--- config.mk ---
export PLATFORM = ihp-sg13g2
export DESIGN_NAME = i2c_bus_arbiter
export DESIGN_NICKNAME = d
export VERILOG_FILES = /design/src/rtl/i2c_bus_arb_pkg.sv /design/src/rtl/i2c_cond_detect.sv /design/src/rtl/i2c_bus_arbiter.sv
export SDC_FILE = /design/constraint.sdc
export NUM_CORES = 1
export LEC_CHECK = 0
export ABC_AREA = 1
export CORE_MARGIN = 20
export CORE_UTILIZATION = 35
export DETAILED_ROUTE_END_ITERATION = 6
export DONT_BUFFER_PORTS = 1
export GPL_ROUTABILITY_DRIVEN = 0
export PLACE_DENSITY = 0.47
export SLEW_MARGIN = 20
export SYNTH_ARGS = -nofsm -noshare
export SYNTH_HDL_FRONTEND = slang
export SYNTH_SLANG_ARGS = --single-unit
export TNS_END_PERCENT = 5
--- constraint.sdc ---
create_clock -name clk_i -period 3.8 [get_ports clk_i]
set_input_delay 0 -clock clk_i [delete_from_list [all_inputs] [get_ports clk_i]]
set_output_delay 0 -clock clk_i [all_outputs]
set_load 0.1 [all_outputs]
--- src/rtl/i2c_bus_arb_pkg.sv ---
// Shared types for the two-requester I2C bus arbiter.
package i2c_bus_arb_pkg;

    typedef enum logic [1:0] {
        IDLE      = 2'd0,
        OWNED     = 2'd1,
        STOP_WAIT = 2'd2
    } arb_state_e;

    localparam int NumReq = 2;

    typedef logic [$clog2(NumReq)-1:0] req_idx_t;

    function automatic logic [NumReq-1:0] idx_to_onehot(req_idx_t idx);
        return NumReq'(1) << idx;
    endfunction

endpackage

--- src/rtl/i2c_cond_detect.sv ---
// Registers the resolved bus lines once and flags START, STOP and any line change.
module i2c_cond_detect (
    input  logic clk_i,
    input  logic rst_ni,
    input  logic bus_scl_i,
    input  logic bus_sda_i,
    output logic scl_q_o,
    output logic start_o,
    output logic stop_o,
    output logic activity_o
);

    logic scl_q_reg;
    logic sda_q_reg;
    logic scl_qq_reg;
    logic sda_qq_reg;

    // Lines reset to the released level so reset release never looks like a bus condition.
    always_ff @(posedge clk_i) begin
        if (!rst_ni) begin
            scl_q_reg  <= 1'b1;
            sda_q_reg  <= 1'b1;
            scl_qq_reg <= 1'b1;
            sda_qq_reg <= 1'b1;
        end else begin
            scl_q_reg  <= bus_scl_i;
            sda_q_reg  <= bus_sda_i;
            scl_qq_reg <= scl_q_reg;
            sda_qq_reg <= sda_q_reg;
        end
    end

    assign scl_q_o    = scl_q_reg;
    assign start_o    = scl_q_reg & sda_qq_reg & ~sda_q_reg;
    assign stop_o     = scl_q_reg & ~sda_qq_reg & sda_q_reg;
    assign activity_o = (scl_q_reg ^ scl_qq_reg) | (sda_q_reg ^ sda_qq_reg);

endmodule

--- src/rtl/i2c_bus_arbiter.sv ---
// Grants a shared open-drain I2C bus to one of two hosts on their START attempt and
// forwards only the owner's drive; releases on STOP or owner inactivity.
module i2c_bus_arbiter
    import i2c_bus_arb_pkg::*;
#(
    parameter int TimeoutCycles = 25000,
    parameter int BusFreeCycles = 120
) (
    input  logic              clk_i,
    input  logic              rst_ni,
    input  logic [NumReq-1:0] req_scl_o_i,
    input  logic [NumReq-1:0] req_scl_en_i,
    input  logic [NumReq-1:0] req_sda_o_i,
    input  logic [NumReq-1:0] req_sda_en_i,
    output logic [NumReq-1:0] req_scl_o,
    output logic [NumReq-1:0] req_sda_o,
    input  logic              bus_scl_i,
    input  logic              bus_sda_i,
    output logic              bus_scl_pull_o,
    output logic              bus_sda_pull_o,
    output logic [NumReq-1:0] grant_o,
    output logic              busy_o,
    output logic              timeout_o
);

    localparam int ToW   = $clog2(TimeoutCycles) + 1;
    localparam int FreeW = $clog2(BusFreeCycles) + 1;

    arb_state_e        state_reg;
    logic [NumReq-1:0] grant_reg;
    logic              timeout_reg;
    req_idx_t          rr_ptr_reg;
    logic [ToW-1:0]    to_cnt_reg;
    logic [FreeW-1:0]  free_cnt_reg;

    logic [NumReq-1:0] scl_pull;
    logic [NumReq-1:0] sda_pull;
    logic [NumReq-1:0] req_cond;
    logic              scl_q;
    logic              bus_start;
    logic              bus_stop;
    logic              line_change;
    logic              activity;

    i2c_cond_detect u_cond_detect (
        .clk_i      (clk_i),
        .rst_ni     (rst_ni),
        .bus_scl_i  (bus_scl_i),
        .bus_sda_i  (bus_sda_i),
        .scl_q_o    (scl_q),
        .start_o    (bus_start),
        .stop_o     (bus_stop),
        .activity_o (line_change)
    );

    // START/STOP are line changes already; folded in so any bus condition counts as activity.
    assign activity = line_change | bus_start | bus_stop;

    for (genvar gi = 0; gi < NumReq; gi++) begin : g_req
        assign scl_pull[gi]  = req_scl_en_i[gi] & ~req_scl_o_i[gi];
        assign sda_pull[gi]  = req_sda_en_i[gi] & ~req_sda_o_i[gi];
        assign req_cond[gi]  = sda_pull[gi] & ~scl_pull[gi] & scl_q;
        assign req_scl_o[gi] = bus_scl_i;
        assign req_sda_o[gi] = bus_sda_i;
    end

    // grant_reg is one-hot or zero, so the masked OR selects exactly the owner's drive.
    assign bus_scl_pull_o = |(scl_pull & grant_reg);
    assign bus_sda_pull_o = |(sda_pull & grant_reg);
    assign grant_o        = grant_reg;
    assign busy_o         = (state_reg != IDLE);
    assign timeout_o      = timeout_reg;

    always_ff @(posedge clk_i) begin
        if (!rst_ni) begin
            state_reg    <= IDLE;
            grant_reg    <= '0;
            timeout_reg  <= 1'b0;
            rr_ptr_reg   <= '0;
            to_cnt_reg   <= '0;
            free_cnt_reg <= '0;
        end else begin
            timeout_reg <= 1'b0;
            case (state_reg)
                IDLE: begin
                    to_cnt_reg   <= '0;
                    free_cnt_reg <= '0;
                    if (&req_cond) begin
                        grant_reg  <= idx_to_onehot(rr_ptr_reg);
                        rr_ptr_reg <= ~rr_ptr_reg;
                        state_reg  <= OWNED;
                    end else if (|req_cond) begin
                        grant_reg <= req_cond;
                        state_reg <= OWNED;
                    end
                end
                OWNED: begin
                    if (bus_stop) begin
                        grant_reg <= '0;
                        state_reg <= STOP_WAIT;
                    end else if (activity) begin
                        to_cnt_reg <= '0;
                    end else if (to_cnt_reg >= ToW'(TimeoutCycles - 1)) begin
                        grant_reg   <= '0;
                        timeout_reg <= 1'b1;
                        state_reg   <= STOP_WAIT;
                    end else if (to_cnt_reg != '1) begin
                        to_cnt_reg <= to_cnt_reg + 1'b1;
                    end
                end
                STOP_WAIT: begin
                    if (free_cnt_reg >= FreeW'(BusFreeCycles - 1)) begin
                        free_cnt_reg <= '0;
                        state_reg    <= IDLE;
                    end else if (free_cnt_reg != '1) begin
                        free_cnt_reg <= free_cnt_reg + 1'b1;
                    end
                end
                default: state_reg <= IDLE;
            endcase
        end
    end

endmodule

==> impl_metrics.tcl <==
set metrics [dict create \
    status "finished clean" \
    critPathTopFamily "simple AND/OR/NAND/NOR gates" \
    fin_skew_ns 0.004712 \
    endpoint_kind "flip-flop" \
    drt_iter0_drc 81 \
    whs_path_depth 0 \
    finalWorstPathRequiredPeriod_ns 1.652 \
    drv_fanout 0 \
    hold_start "bus_sda_i" \
    rr_worst_depth 13 \
    holdPathEnd "req_sda_o[0]" \
    clock_sinks 33 \
    fp.dieH_microns 137.7 \
    max_slew_margin_pct 58.83 \
    cp_cell_sequence "nand3_1, nand3_1, nand2_1, nand2b_1, nand2_1, nand2_1, nand2_1, nand2_1, nand2_1, nand3_1, buf_1, nand3_1, a21oi_1" \
    clk_latency_ns 0.23 \
    p_sw_share_pct 18.98 \
    tightest_slew_ns 1.032 \
    start_util_pct 36.26 \
    start_kind "flip-flop" \
    cp_common_cell "nand2_1" \
    dp.final_hpwl_mm 4.036 \
    ys_types 29 \
    reg2reg_to "to_cnt_reg[4]" \
    gr-total-overflow 0 \
    yosysMostFrequentCell "dfrbpq_1" \
    die_width_microns 137.7 \
    io_pins 22 \
    rrSetupSlack_ns 2.15 \
    synth_cells 231 \
    synth_top_area_share_pct 48.42 \
    yosys_warnings 1 \
    r2r_start "to_cnt_reg[0]" \
    ys_ff_latch 33 \
    ir_drop_mv 0.8698 \
    taps 0 \
    p_seq_share_pct 67.7 \
    required_ns 3.90 \
    antenna_left 0 \
    synthToLayoutAreaGrowth_pct 13.15 \
    hold_class "input port to output port" \
    rsz0062_at_grt "no" \
    largest_register_ffs 16 \
    drt_pass1_iterations 4 \
    ys_top_cells_by_count "dfrbpq_1, nand2_1, inv_1, a21oi_1, nand3_1" \
    via_count 1480 \
    drive_above_1_share_pct 7.500 \
    portBuffers 0 \
    yosys.area.top_type "dfrbpq_1" \
    grt_pass1_wl_mm 9.014 \
    drt-total-wl_mm 5.601 \
    synth_seq_area_share_pct 48.42 \
    path_clk_slew_ns 0.04 \
    p_per_area_nw_per_um2 188.7 \
    cts_root_buf "buf_4" \
    setup_viol 0 \
    p_int_uw 577.1 \
    grt_usage_pct 4.258 \
    htreeDepth 3 \
    setup_tns_ns 0 \
    critPathBufInv 1 \
    cts-resized-gates 0 \
    hold_viol 0 \
    crit_fanout 8 \
    coreArea_sq_um 9208 \
    antenna_found_initial 0 \
    synth.avg_cell_area_sq_um 14.45 \
    max_stage_delay_ns 0.36 \
    fin_nets 287 \
    drc 0 \
    switchingPower_uw 135.3 \
    critical_path.slowest_cell "nand3_1" \
    wire_per_inst_microns 20.00 \
    grt_max_degree 14 \
    cts.path.max_buffers 2 \
    synth-main-ff-cell "dfrbpq_1" \
    synthTopCellsByArea "dfrbpq_1, nand2_1, a21oi_1" \
    cts_buffers 9 \
    dp_cells 258 \
    vias_per_cell 5.286 \
    cts_tree "built" \
    design.die.area_sq_um 18950 \
    p_leak_nw 343.6 \
    pwr-share-comb_pct 6.5 \
    criticalPathCategory "flip-flop to flip-flop" \
    fillCellCount 608 \
    grt_pass1_vias 1511 \
    fin_crit_sh_pct 43.48 \
    stdcell_count 280 \
    antenna_cells 0 \
    netlist_area_sq_um 3338 \
    std_cell_rows 25 \
    drv_slew 0 \
    p_clk_share_pct 25.9 \
    maxCapViolations 0 \
    cp.arrival_ns 1.76 \
    fmax_mhz 605.3 \
]
[worst reg2reg max path, delay by kind of cell (launching register included)]
kind / cells / stage delay (ns)
buffers and inverters: 1 / 0.24
AOI/OAI and AO/OA: 1 / 0.08
DFF: 1 / 0.22
and+or+nand+nor: 11 / 1.01
[kinds of logic (layout without fill, tap and decap cells)]
group	count (synthesis)	in the layout	share of synthesized area, %
XOR/XNOR	9	9	3.913
AND/OR/NAND/NOR	112	112	29.78
buffers and inverters	40	57	7.337
AO/OA/AOI/OAI	36	36	10.33
flip-flops	33	33	48.42
other	1	33	0.2174
[final cells by class]
type | instances | area [sq um] | share of cell area, %
Timing Repair Buffer | 11 | 116.1 | 3.074
Multi-Input combinational cell | 157 | 1470 | 38.90
Clock buffer | 9 | 130.6 | 3.458
Inverter | 30 | 166.9 | 4.419
Clock inverter | 7 | 38.10 | 1.009
Sequential cell | 33 | 1617 | 42.80
Tie cell | 33 | 239.5 | 6.340
[how the worst max path moves through the flow]
stage | start | endpoint | cells past startpoint
after CTS | to_cnt_reg[0] | to_cnt_reg[4] | 13
after detailed placement | to_cnt_reg[0] | to_cnt_reg[4] | 13
final | to_cnt_reg[0] | to_cnt_reg[4] | 13
after floorplan | grant_o[0] | bus_scl_pull_o | 2
after global placement | to_cnt_reg[0] | to_cnt_reg[6] | 13
after global routing | to_cnt_reg[0] | to_cnt_reg[4] | 13
[power by group through the flow]
stage | registers, mW | logic [mW] | clock network [mW]
after floorplan | 0.487 | 0.0430 | 0
after global placement | 0.488 | 0.0421 | 0
after detailed placement | 0.488 | 0.0418 | 0
after CTS | 0.482 | 0.0461 | 0.193
after global routing | 0.482 | 0.0517 | 0.207
final | 0.482 | 0.0461 | 0.184
[layer usage]
layer,global-route usage [%],vias up,wire length [microns]
Metal5,0,-,0
Metal4,0,0,12
Metal3,6.950,5,2491
Metal2,10.50,634,3097
Metal1,-,841,-
[cell usage in the layout, fill, tap and decap left out, types with 2 or more instances in the layout]
cell type,n
xor2_1,3
inv_2,2
nand2_1,32
xnor2_1,6
dlygate4sd3_1,4
nand2b_1,9
nand3_1,22
nor3_1,8
a21oi_1,23
tiehi,33
and3_1,3
nor2b_1,3
buf_4,9
a21o_1,2
nand2_2,2
and2_1,2
inv_1,35
nor2_1,18
o21ai_1,9
nand4_1,4
nor3_2,4
buf_1,7
dfrbpq_1,33
[through the flow]
stage | utilization, % | area (sq um) | setup slack, ns | power, mW | hold WS [ns]
floorplan | - | 3571 | 2.474 | 0.5298 | 0.08707
global placement | 38.33 | 3529 | 2.139 | 0.5301 | 0.0007112
finish | 41.02 | 3778 | 2.148 | 0.7127 | 0.0001403
detailed placement | 38.33 | 3529 | 2.142 | 0.5299 | 0.0007105
CTS | 40.87 | 3763 | 2.127 | 0.7212 | 0.0007086
global route | 41.02 | 3778 | 1.987 | 0.7404 | 0.002102
[what timing repair did]
action                                 CTS  global route
hold buffers                             4             0
setup buffers                            0             0
setup endpoints to repair                0             0
endpoints found under the hold margin   13             0
Note: power is estimated with default switching activity, not from simulation.
